--- src/rtl/line_follow_pkg.sv ---
// Shared definitions for the line-following datapath: sensor bit order and
// named sensor patterns as seen by the controller.
package line_follow_pkg;

  typedef logic [2:0] sens_vec_t;

  // Bit positions within a {L,M,R} sensor vector
  localparam int SENS_L = 2;
  localparam int SENS_M = 1;
  localparam int SENS_R = 0;

  // 1 = no line, 0 = line under the sensor
  localparam sens_vec_t PAT_CENTRE = 3'b101;
  localparam sens_vec_t PAT_LOST   = 3'b111;
  localparam sens_vec_t PAT_T      = 3'b000;

  function automatic sens_vec_t pack_sensors(input logic l, input logic m, input logic r);
    return {l, m, r};
  endfunction

endpackage

--- src/rtl/sensor_debounce_ch.sv ---
// One sensor channel: 2-flop synchroniser, saturating tick-driven integrator
// and hysteresis comparator producing the filtered bit.
module sensor_debounce_ch #(
  parameter int ACC_MAX = 15,
  parameter int TH_HI   = 12,
  parameter int TH_LO   = 3
) (
  input  logic clk,
  input  logic rst_n,
  input  logic raw,
  input  logic tick,
  output logic filt,
  output logic changed
);

  localparam int ACC_W = $clog2(ACC_MAX + 1);
  localparam logic [ACC_W-1:0] ACC_TOP = ACC_W'(ACC_MAX);
  localparam logic [ACC_W-1:0] HI_V    = ACC_W'(TH_HI);
  localparam logic [ACC_W-1:0] LO_V    = ACC_W'(TH_LO);

  logic             sync1_reg;
  logic             sync2_reg;
  logic [ACC_W-1:0] acc_reg;
  logic [ACC_W-1:0] acc_next;
  logic             filt_reg;
  logic             filt_next;

  always_comb begin
    acc_next  = acc_reg;
    filt_next = filt_reg;
    if (tick) begin
      if (sync2_reg && (acc_reg != ACC_TOP)) begin
        acc_next = acc_reg + 1'b1;
      end else if (!sync2_reg && (acc_reg != '0)) begin
        acc_next = acc_reg - 1'b1;
      end
      // Thresholds are applied to the value being written this edge
      if (acc_next >= HI_V) begin
        filt_next = 1'b1;
      end else if (acc_next <= LO_V) begin
        filt_next = 1'b0;
      end
    end
  end

  always_ff @(posedge clk) begin
    if (!rst_n) begin
      sync1_reg <= 1'b1;
      sync2_reg <= 1'b1;
      acc_reg   <= ACC_TOP;
      filt_reg  <= 1'b1;
    end else begin
      sync1_reg <= raw;
      sync2_reg <= sync1_reg;
      acc_reg   <= acc_next;
      filt_reg  <= filt_next;
    end
  end

  assign filt    = filt_reg;
  assign changed = filt_next != filt_reg;

endmodule

--- src/rtl/line_sensor_filter.sv ---
// Three-channel reflectance sensor conditioner: shared sample prescaler,
// per-channel debounce, change pulse and sticky settle (ready) flag.
module line_sensor_filter
  import line_follow_pkg::*;
#(
  parameter int SAMPLE_DIV  = 50000,
  parameter int ACC_MAX     = 15,
  parameter int TH_HI       = 12,
  parameter int TH_LO       = 3,
  parameter int READY_TICKS = 16
) (
  input  logic clk,
  input  logic rst_n,
  input  logic sensorLeftRaw,
  input  logic sensorMiddleRaw,
  input  logic sensorRightRaw,
  output logic sensorLeftFiltered,
  output logic sensorMiddleFiltered,
  output logic sensorRightFiltered,
  output logic sensors_changed,
  output logic sensors_ready
);

  localparam int PRESC_W = $clog2(SAMPLE_DIV);
  localparam int RDY_W   = $clog2(READY_TICKS + 1);
  localparam logic [PRESC_W-1:0] PRESC_LAST = PRESC_W'(SAMPLE_DIV - 1);
  localparam logic [RDY_W-1:0]   RDY_LAST   = RDY_W'(READY_TICKS);

  logic [PRESC_W-1:0] presc_reg;
  logic [RDY_W-1:0]   ready_cnt_reg;
  logic [RDY_W-1:0]   ready_cnt_next;
  logic               ready_reg;
  logic               changed_reg;
  logic               tick;
  sens_vec_t          raw_vec;
  sens_vec_t          filt_vec;
  sens_vec_t          ch_changed;

  assign tick    = presc_reg == PRESC_LAST;
  assign raw_vec = pack_sensors(sensorLeftRaw, sensorMiddleRaw, sensorRightRaw);

  generate
    for (genvar gi = 0; gi < 3; gi++) begin : g_ch
      sensor_debounce_ch #(
        .ACC_MAX (ACC_MAX),
        .TH_HI   (TH_HI),
        .TH_LO   (TH_LO)
      ) u_ch (
        .clk     (clk),
        .rst_n   (rst_n),
        .raw     (raw_vec[gi]),
        .tick    (tick),
        .filt    (filt_vec[gi]),
        .changed (ch_changed[gi])
      );
    end
  endgenerate

  always_comb begin
    ready_cnt_next = ready_cnt_reg;
    if (tick && (ready_cnt_reg != RDY_LAST)) begin
      ready_cnt_next = ready_cnt_reg + 1'b1;
    end
  end

  always_ff @(posedge clk) begin
    if (!rst_n) begin
      presc_reg     <= '0;
      ready_cnt_reg <= '0;
      ready_reg     <= 1'b0;
      changed_reg   <= 1'b0;
    end else begin
      presc_reg     <= tick ? '0 : presc_reg + 1'b1;
      ready_cnt_reg <= ready_cnt_next;
      // Sticky: rises on the edge of the READY_TICKS-th tick
      ready_reg     <= ready_reg | (ready_cnt_next == RDY_LAST);
      changed_reg   <= |ch_changed;
    end
  end

  assign sensorLeftFiltered   = filt_vec[SENS_L];
  assign sensorMiddleFiltered = filt_vec[SENS_M];
  assign sensorRightFiltered  = filt_vec[SENS_R];
  assign sensors_changed      = changed_reg;
  assign sensors_ready        = ready_reg;

endmodule

--- config.mk ---
export PLATFORM = asap7
export DESIGN_NAME = line_sensor_filter
export DESIGN_NICKNAME = d
export VERILOG_FILES = /design/src/rtl/line_follow_pkg.sv /design/src/rtl/sensor_debounce_ch.sv /design/src/rtl/line_sensor_filter.sv
export SDC_FILE = /design/constraint.sdc
export NUM_CORES = 1
export LEC_CHECK = 0
export BUFFER_PORTS_ARGS = -buffer_cell BUFx2_ASAP7_75t_R
export CAP_MARGIN = 20
export CORE_MARGIN = 2.5
export CORE_UTILIZATION = 55
export CORNER = TC
export CTS_CLUSTER_SIZE = 25
export DETAILED_ROUTE_END_ITERATION = 16
export PLACE_DENSITY = 0.77
export SETUP_SLACK_MARGIN = 30.0
export SLEW_MARGIN = 15
export SYNTH_ARGS = -nofsm -noshare
export SYNTH_HDL_FRONTEND = slang
export SYNTH_SLANG_ARGS = --single-unit
--- constraint.sdc ---
# times in ps, capacitances in fF
create_clock -name clk -period 330 [get_ports clk]
set_clock_uncertainty 20 [all_clocks]
set_input_delay 66 -clock clk [delete_from_list [all_inputs] [get_ports clk]]
set_output_delay 66 -clock clk [all_outputs]
set_load 2 [all_outputs]
==> summary.txt, run 1 <==
Status
  – Status: finished clean

GRT
  – Number of global-route vias before repair: 2182
  – GR Util M2: 9.337%
  – Overall routing resource usage: 4.153%
  – Pin count of the biggest net entering global routing: 16
  – GRT overflow: 0
  – First-pass GRT wire length: 939 um
  – GRT Max-Usage Layer: M2
  – M4 usage: 1.162%
  – M3 usage: 8.193%

Route
  – Post-route antenna net violation count: 0
  – Vias: 2424
  – Post-Route WL: 576 um
  – 1st-iter DRT viols: 115
  – Routed wire per std cell: 1.600 um
  – DR DRC count: 0
  – Initial DRT Pass Iterations: 3
  – Vias/cell: 6.733

Yosys
  – Register bit total from synthesis: 44
  – Area share of fa/ha/maj cells after synthesis: 0%
  – Sequential cell area fraction in the yosys report: 36.15%
  – YS warnings: 1
  – XOR/XNOR Fraction of Synth Area: 4.519%
  – Mapped Cells: 276
  – Unique masters post-synth: 26
  – Syn Nets: 281
  – Post-synthesis async set-or-reset flop share: 0%
  – Post-Syn Area: 35.49 um2
  – Largest family of logic cells by synthesized area: simple AND/OR/NAND/NOR gates
  – Most used DFF post-synth: DFFHQNx1
  – Post-synthesis simple-gate area fraction: 34.14%
  – Compound-gate portion of the synthesized area: 18.61%
  – Avg Inst Size Synth: 0.1286 um2

Critical path
  – Critical path fanouts, max: 3
  – Crit. End Element: register
  – Reg2Reg Depth: 7
  – Crit path launch type: register
  – Critical Path RT: 354 ps
  – CP Class: reg2reg
  – Flop-to-flop setup slack: 17 ps
  – Critical path arrival: 336 ps

Placed design
  – Detail Placement HPWL: 420 um
  – GPL Wtd Cong: 0.5578
  – PortBufs: 9
  – Dpl ws: 13.89 ps
  – Placed Cells incl. Taps: 340
  – Post-DP Area: 38.01 um2

Clocking
  – CTS tree: done
  – Clock insertion delay at the later pin of the skew report: 55 ps
  – Cell at the root of the clock tree: BUFx2
  – Clock slew at reported path FFs: 39 ps
  – CTS HTree Levels: 2
  – Num CTS Buffers: 5
  – # clock sinks: 44
  – Bufs on Longest Clock Path: 2

Timing
  – Final period util: 94.78%
  – PnR worst setup slack: 17.21 ps
  – RSZ-0062 raised after global routing: true
  – Slew Limit Fails: 0
  – Fin Hold WS: 5.591 ps
  – Final setup vio count: 0
  – Relative slew margins: 73.63%
  – Fin crit period: 312.8 ps
  – Number of hold violations in the final report: 0
  – Worst-Margin Slew: 84.39 ps
  – Fmax: 3197 MHz
  – Setup TNS: 0 ps

Layout
  – Most frequent cells in the layout: 43 x DFFHQNx1, 28 x NAND2x1, 26 x BUFx3
  – Most common library cell in the layout ignoring fill and taps: DFFHQNx1
  – Max reg flops: 16
  – ANT cells: 0
  – Non-filler cells, final: 360
  – Share of cells above drive strength 1: 33.77%
  – P&R area growth vs syn: 12.16%
  – Final Instance Area: 39.80 um2
  – Layout net count: 306
  – Util after Layout: 63.61%

Die
  – Die Height: 13.03 um
  – Die Wd: 13.03 um
  – Site Rows: 29
  – Core area: 62.58 um2
  – Initial Util: 56.71%
  – Total die area: 169.8 um2
  – Boundary pin count: 10

Flow run
  – Max-cap viol count: 0

Hold path
  – Hold crit path type: in2reg
  – WHS Path Cells: 2

Power and ir drop
  – Tot Pwr: 0.2494 mW
  – PD cells: 6265 nW/um2
  – Peak VDD IR: 2.171 mV
  – Lkg Pwr: 39.77 nW
-- path summary, 6_finish.rpt --
path | end | startpoint
setup / recovery | presc_reg[14] | presc_reg[2]
hold / removal | g_ch[0].u_ch.sync1_reg | sensorRightRaw
setup reg to reg | presc_reg[14] | presc_reg[2]
hold reg to reg | g_ch[2].u_ch.sync2_reg | g_ch[2].u_ch.sync1_reg
-- power breakdown --
group | internal (mW) | switching, mW | leakage (nW) | total [mW]
Sequential | 0.158 | 0.00156 | 9.60 | 0.159
Clock | 0.0268 | 0.0492 | 0.614 | 0.0760
Combinational | 0.00665 | 0.00723 | 29.6 | 0.0139
Total | 0.191 | 0.0580 | 39.8 | 0.249
-- cell type report --
class | instances | area (um2)
Clock buffer | 8 | 0.6269
Multi-Input combinational cell | 191 | 20.56
Inverter | 23 | 1.006
Fill cell | 301 | 22.77
Sequential cell | 44 | 12.85
Timing Repair Buffer | 36 | 3.076
Tap cell | 58 | 1.691
-- cell usage after synthesis (8+ instances only) --
cell type | instances | area (um2)
AND4x1 | 10 | 1.021
OR3x1 | 14 | 1.225
AND3x1 | 24 | 2.100
NAND2x1 | 28 | 2.449
NOR2x1 | 8 | 0.6998
NOR3x1 | 8 | 1.283
DFFHQNx1 | 44 | 12.83
OR2x2 | 9 | 0.7873
OA21x2 | 18 | 1.837
AO21x1 | 10 | 0.8748
BUFx2 | 17 | 1.239
INVx1 | 23 | 1.006
OAI21x1 | 14 | 1.633
OR4x1 | 9 | 0.9185
-- per-layer routing --
layer  vias to the layer above  share of wire [%]  wire length [um]
M1                        1011                  -                 -
M2                        1329                 44               251
M3                          73                 48               277
M4                          11                5.6                32
M5                           0                2.6                15
M6                           0                  0                 0
M7                           -                  0                 0
-- critical path: stages (launching register included) --
cell and delay, ps:
DFFHQNx1 64, BUFx3 25, OR5x1 51, OR4x1 44, BUFx3 23, OR3x1 33, NAND2x1 13, AND3x1 26
-- timing repair --
| item | CTS | global route |
|---|---|---|
| hold buffers | 0 | 0 |
| pin swaps | 5 | 6 |
| cloned | 0 | 0 |
| gates resized for setup | 1 | 4 |
| setup endpoints to repair | 11 | 19 |
| setup buffers | 7 | 5 |
-- logic make-up after synthesis --
family / Yosys count
xor+xnor: 10
simple gates: 125
flops: 44
compound gates: 56
buf+inv: 41
Power figures use the tool's default switching activity.
==> inputs of run 2 (changes only) <==
REMOVE_ABC_BUFFERS = 1   (was unset)
==> run 2 against run 1 <==
  * Register-to-register slack improved by 12 ps
  * Cell count shrank 0.56%
  * Critical path type unchanged
  * Non-clock buffer count shrank 2
  * Final area fell by 0.84%
  * First-iteration DRC count fell by 29%
  * Core utilization decreased by 0.54 points
  * Via count is 1.4% higher
  * Clock power increased by 5.8%
==> summary.txt, run 2 (same netlist as run 1, synthesis figures left out) <==
Clocking
  – CTS Hold Bufs: 0 (unchanged)
  – Bufs on Longest Clock Path: 2 (unchanged)
  – Cell at the root of the clock tree: BUFx2
  – CTS HTree Levels: 2 (unchanged)
  – CTS tree: done
  – Num CTS Buffers: 5 (unchanged)
  – Clock slew at reported path FFs: 42 ps (+3 ps)
  – # clock sinks: 44 (unchanged)
  – Clock insertion delay at the later pin of the skew report: 57 ps (about the same)

Power and ir drop
  – Peak VDD IR: 1.900 mV (-12%)
  – Lkg Pwr: 39.20 nW (-1.4%)
  – Tot Pwr: 0.2532 mW (+1.5%)
  – PD cells: 6415 nW/um2 (+2.4%)

Layout
  – Most frequent cells in the layout: 42 x DFFHQNx1, 28 x NAND2x1, 25 x BUFx3
  – P&R area growth vs syn: 11.22%
  – Fill cell count: 344 (+14%)
  – Non-filler cells, final: 358 (-0.56%)
  – Max reg flops: 16 (unchanged)
  – Share of cells above drive strength 1: 32.67% (-1.1 points)
  – Layout net count: 304 (-0.65%)
  – ANT cells: 0 (unchanged)
  – Register area: 12.86 um2 (+0.11%)
  – Most common library cell in the layout ignoring fill and taps: DFFHQNx1
  – Multi-input gate area: 20.40 um2 (-0.78%)

GRT
  – First-pass GRT wire length: 984 um (+4.8%)
  – Overall routing resource usage: 4.312% (+0.16 points)
  – GRT overflow: 0 (unchanged)
  – Number of global-route vias before repair: 2247 (+3.0%)
  – Pin count of the biggest net entering global routing: 21 (+5)

Critical path
  – Crit path launch type: register
  – Critical Path RT: 355 ps (about the same)
  – Reg2reg start: presc_reg[10]
  – RR Endpoint: presc_reg[15]
  – CP Class: reg2reg
  – Critical path arrival: 326 ps (-11 ps)
  – Reg2Reg Depth: 6 (-1)
  – Critical path fanouts, max: 4 (+1)
  – Flop-to-flop setup slack: 29 ps (+12 ps)
  – Crit. End Element: register

Timing
  – Fin crit period: 300.8 ps (-12.00 ps)
  – PnR worst setup slack: 29.21 ps (+12.00 ps)
  – Relative slew margins: 73.19% (-0.44 points)
  – Worst-Margin Slew: 85.80 ps (+1.405 ps)
  – Final setup vio count: 0 (unchanged)
  – Final period util: 91.15% (-3.6 points)
  – RSZ-0062 raised after global routing: true
  – Slew Limit Fails: 0 (unchanged)
  – Fmax: 3325 MHz (+4.0%)
  – Number of hold violations in the final report: 0 (unchanged)

Placed design
  – Detail Placement HPWL: 423.9 um (+0.93%)
  – Placed Cells incl. Taps: 336 (-1.2%)
  – PortBufs: 9 (unchanged)
  – Dpl ws: 17.73 ps (+3.848 ps)
  – GPL Wtd Cong: 0.5251 (-5.9%)

Die
  – Site Rows: 29 (unchanged)
  – Total die area: 169.8 um2 (unchanged)
  – Die Height: 13.03 um (unchanged)
  – Initial Util: 56.71% (unchanged)
  – Core area: 62.58 um2 (unchanged)
  – Boundary pin count: 10 (unchanged)
  – Die Wd: 13.03 um (unchanged)

Route
  – DR DRC count: 0 (unchanged)
  – Routed wire per std cell: 1.665 um (+4.1%)
  – Initial DRT Pass Iterations: 3 (unchanged)
  – Vias/cell: 6.869 (+2.0%)
  – Post-route antenna net violation count: 0 (unchanged)
  – 1st-iter DRT viols: 82 (-29%)
  – Vias: 2459 (+1.4%)
  – Post-Route WL: 596 um (+3.5%)

Status
  – Status: finished clean

Hold path
  – Hold crit path type: in2reg
  – Min-delay src: sensorLeftRaw
  – WHS Path Cells: 2 (unchanged)
  – Worst Hold End: g_ch[2].u_ch.sync1_reg

Flow run
  – Max-cap viol count: 0 (unchanged)
run 2: layout make-up:
cell class	instances	area share (%)
multi-input cells	191	51.68
repair buffers	34	7.204
flip-flops and latches	44	32.58
well taps	58	4.285
inverters	23	2.549
clock inverters	1	0.1847
clock buffers	7	1.515
run 2: worst max-delay path by stage:
stage | startpoint | end | slack, ps
final | presc_reg[10] | presc_reg[15] | 29
after CTS | presc_reg[0] | ready_cnt_reg[3] | 30
after global placement | presc_reg[0] | ready_cnt_reg[3] | 21
after floorplan | presc_reg[0] | presc_reg[10] | -4
after detailed placement | presc_reg[2] | ready_cnt_reg[3] | 18
after global routing | presc_reg[10] | presc_reg[15] | 23
run 2: critical path: stages, from the launching register on:
cell      delay (ps)
DFFHQNx1          68
BUFx3             27
OR4x1             33
OR4x1             48
OR4x1             43
XNOR2x2           32
AND2x2            19
run 2: where the power goes:
part | leakage (nW) | total, mW | internal [mW] | switching [mW]
registers | 9.65 | 0.160 | 0.158 | 0.00179
logic | 28.9 | 0.0132 | 0.00612 | 0.00706
clock network | 0.691 | 0.0804 | 0.0277 | 0.0527
run 2: metal layers:
layer / wire length, um / part of all wire, % / GRT usage, %
M7: 0 / 0 / 0
M5: 13 / 2.2 / 1.064
M4: 34 / 5.7 / 1.423
M2: 237 / 40 / 9.240
M6: 0 / 0 / 0
M3: 310 / 52 / 9.042
run 2: timing repair:
action	4_1_cts	5_1_grt
setup buffers	5	9
setup endpoints to repair	6	12
gates resized for setup	2	2
pin swaps	3	8
run 2: per-stage QoR:
step                      TNS, ps  hold slack [ps]  utilization, %  cell area, um2
after floorplan            -37.15            25.15               -           34.16
after global placement          0            26.10           59.88           37.47
after detailed placement        0            25.94           59.88           37.47
after CTS                       0            5.191           61.70           38.61
after global routing            0            1.135           63.07           39.47
final                           0            5.996           63.07           39.47
==> inputs of run 3 (changes only) <==
CAP_MARGIN = 30   (was 20)
HOLD_SLACK_MARGIN = 10.0   (was unset)
==> run 3 against run 2 <==
  * Critical path depth stayed put
  * Register-to-register slack hardly changed
  * Largest power group unchanged
  * Die area stayed put
==> summary.txt, run 3 (same netlist as run 1, synthesis figures left out) <==
Clocking
  – Num CTS Buffers: 5 (unchanged)
  – Cell at the root of the clock tree: BUFx2
  – Bufs on Longest Clock Path: 2 (unchanged)
  – Clock slew at reported path FFs: 41 ps (about the same)
  – CTS tree: done
  – Clock insertion delay at the later pin of the skew report: 56 ps (about the same)
  – CTS HTree Levels: 2 (unchanged)
  – # clock sinks: 44 (unchanged)

Hold path
  – Min-delay src: g_ch[0].u_ch.sync1_reg
  – Worst Hold End: g_ch[0].u_ch.sync2_reg
  – Hold crit path type: reg2reg
  – WHS Path Cells: 1 (-1)

Layout
  – P&R area growth vs syn: 12.04%
  – Layout net count: 308 (+1.3%)
  – Fill cell count: 341 (-0.87%)
  – ANT cells: 0 (unchanged)
  – Final Instance Area: 39.76 um2 (+0.74%)
  – Most common library cell in the layout ignoring fill and taps: DFFHQNx1
  – Share of cells above drive strength 1: 33.55% (+0.89 points)
  – Most frequent cells in the layout: 42 x DFFHQNx1, 28 x NAND2x1, 25 x BUFx3
  – Non-filler cells, final: 362 (+1.1%)
  – Util after Layout: 63.54% (+0.47 points)
  – Max reg flops: 16 (unchanged)

Power and ir drop
  – Pint: 0.1922 mW (+0.31%)
  – Clock Power Share: 31.6% (about the same)
  – Seq pwr share: 62.9% (about the same)
  – Lkg Pwr: 39.47 nW (+0.70%)
  – Combinational power share: 5.5% (+0.3 points)
  – Sw Ratio: 24.19% (-0.10 points)
  – Switch Pwr: 0.06136 mW (-0.25%)
  – Peak VDD IR: 1.903 mV (+0.14%)
  – PD cells: 6379 nW/um2 (-0.56%)
  – Tot Pwr: 0.2536 mW (+0.17%)

Placed design
  – Dpl ws: 17.73 ps (unchanged)
  – Post-DP Area: 37.47 um2 (unchanged)
  – Placed Cells incl. Taps: 336 (unchanged)
  – GPL Wtd Cong: 0.5251 (unchanged)
  – Detail Placement HPWL: 423.9 um (unchanged)
  – PortBufs: 9 (unchanged)

Timing
  – Fin Hold WS: 20.66 ps (+14.67 ps)
  – PnR worst setup slack: 29.97 ps (+0.7610 ps)
  – Worst-Margin Slew: 86.43 ps (+0.6286 ps)
  – Setup TNS: 0 ps (unchanged)
  – Final setup vio count: 0 (unchanged)
  – Relative slew margins: 72.99% (-0.20 points)
  – Fin crit period: 300.0 ps (-0.7610 ps)
  – Number of hold violations in the final report: 0 (unchanged)
  – Slew Limit Fails: 0 (unchanged)
  – RSZ-0062 raised after global routing: true
  – Final period util: 90.92% (-0.23 points)
  – Fmax: 3333 MHz (+0.25%)

Route
  – Post-Route WL: 600 um (+0.67%)
  – Post-route antenna net violation count: 0 (unchanged)
  – WL M4: 36 um (+5.9%)
  – DR DRC count: 0 (unchanged)
  – M3 routed WL: 311 um (+0.32%)
  – M2 wire length: 238 um (+0.42%)
  – Initial DRT Pass Iterations: 4 (+1)
  – Vias/cell: 6.760 (-1.6%)
  – 1st-iter DRT viols: 78 (-4.9%)
  – Vias: 2447 (-0.49%)
  – Routed wire per std cell: 1.657 um (-0.44%)

Die
  – Die Height: 13.03 um (unchanged)
  – Core area: 62.58 um2 (unchanged)
  – Initial Util: 56.71% (unchanged)
  – Boundary pin count: 10 (unchanged)
  – Site Rows: 29 (unchanged)
  – Die Wd: 13.03 um (unchanged)
  – Total die area: 169.8 um2 (unchanged)

GRT
  – Overall routing resource usage: 4.325% (+0.013 points)
  – Pin count of the biggest net entering global routing: 21 (unchanged)
  – Number of global-route vias before repair: 2251 (+0.18%)
  – First-pass GRT wire length: 988 um (+0.41%)
  – GRT overflow: 0 (unchanged)

Critical path
  – Crit path launch type: register
  – Most frequent cell on the critical path: OR4x1
  – Crit path max-delay family: simple AND/OR/NAND/NOR gates
  – Critical path arrival: 325 ps (about the same)
  – WP buf/inv: 1 (unchanged)
  – Reg2reg start: presc_reg[10]
  – Reg2Reg Depth: 6 (unchanged)
  – Crit. End Element: register
  – Crit-path slowest cell: DFFHQNx1
  – Worst-path cell chain: BUFx3 > OR4x1 > OR4x1 > OR4x1 > XNOR2x2 > AND2x2
  – Critical Path RT: 355 ps (about the same)
  – Flop-to-flop setup slack: 30 ps (about the same)
  – RR Endpoint: presc_reg[15]
  – Critical path fanouts, max: 4 (unchanged)
  – CP Class: reg2reg
  – Crit-path max cell delay: 68 ps (about the same)

Flow run
  – Max-cap viol count: 0 (unchanged)

Status
  – Status: finished clean
run 3: power groups by stage:
stage	clock, mW	combinational (mW)	sequential, mW
global placement	0	0.0121	0.167
floorplan	0	0.00668	0.167
CTS	0.0800	0.0140	0.160
finish	0.0800	0.0140	0.160
detailed placement	0	0.0122	0.167
global route	0.0856	0.0147	0.160
run 3: worst max path at each step:
stage	endpoint	depth (start not counted)	startpoint	slack, ps
2_1_floorplan	presc_reg[10]	5	presc_reg[0]	-4
3_3_place_gp	ready_cnt_reg[3]	5	presc_reg[0]	21
3_5_place_dp	ready_cnt_reg[3]	5	presc_reg[2]	18
4_1_cts	ready_cnt_reg[3]	5	presc_reg[0]	30
5_1_grt	presc_reg[15]	6	presc_reg[10]	23
6_report	presc_reg[15]	6	presc_reg[10]	30
run 3: cell type report:
type | instances | area (um2) | share of cell area [%]
multi-input cells | 191 | 20.40 | 51.30
flip-flops and latches | 44 | 12.86 | 32.34
repair buffers | 38 | 3.135 | 7.884
well taps | 58 | 1.691 | 4.254
inverters | 23 | 1.006 | 2.530
clock buffers | 7 | 0.5978 | 1.503
clock inverters | 1 | 0.07290 | 0.1834
run 3: layer usage:
metal	track usage [%]	up-vias	share of wire, %
M2	9.346	1339	40
M4	1.423	12	6.0
M6	0	0	0
M1	-	1016	-
M5	1.040	0	2.2
M7	0	-	0
M3	9.024	80	52
run 3: timing repair:
action,in CTS,in global routing
pin swaps,3,8
resized for setup,2,2
hold buffers,4,0
setup buffers,5,9
endpoints found under the hold margin,6,0
endpoints found under the setup margin,6,12
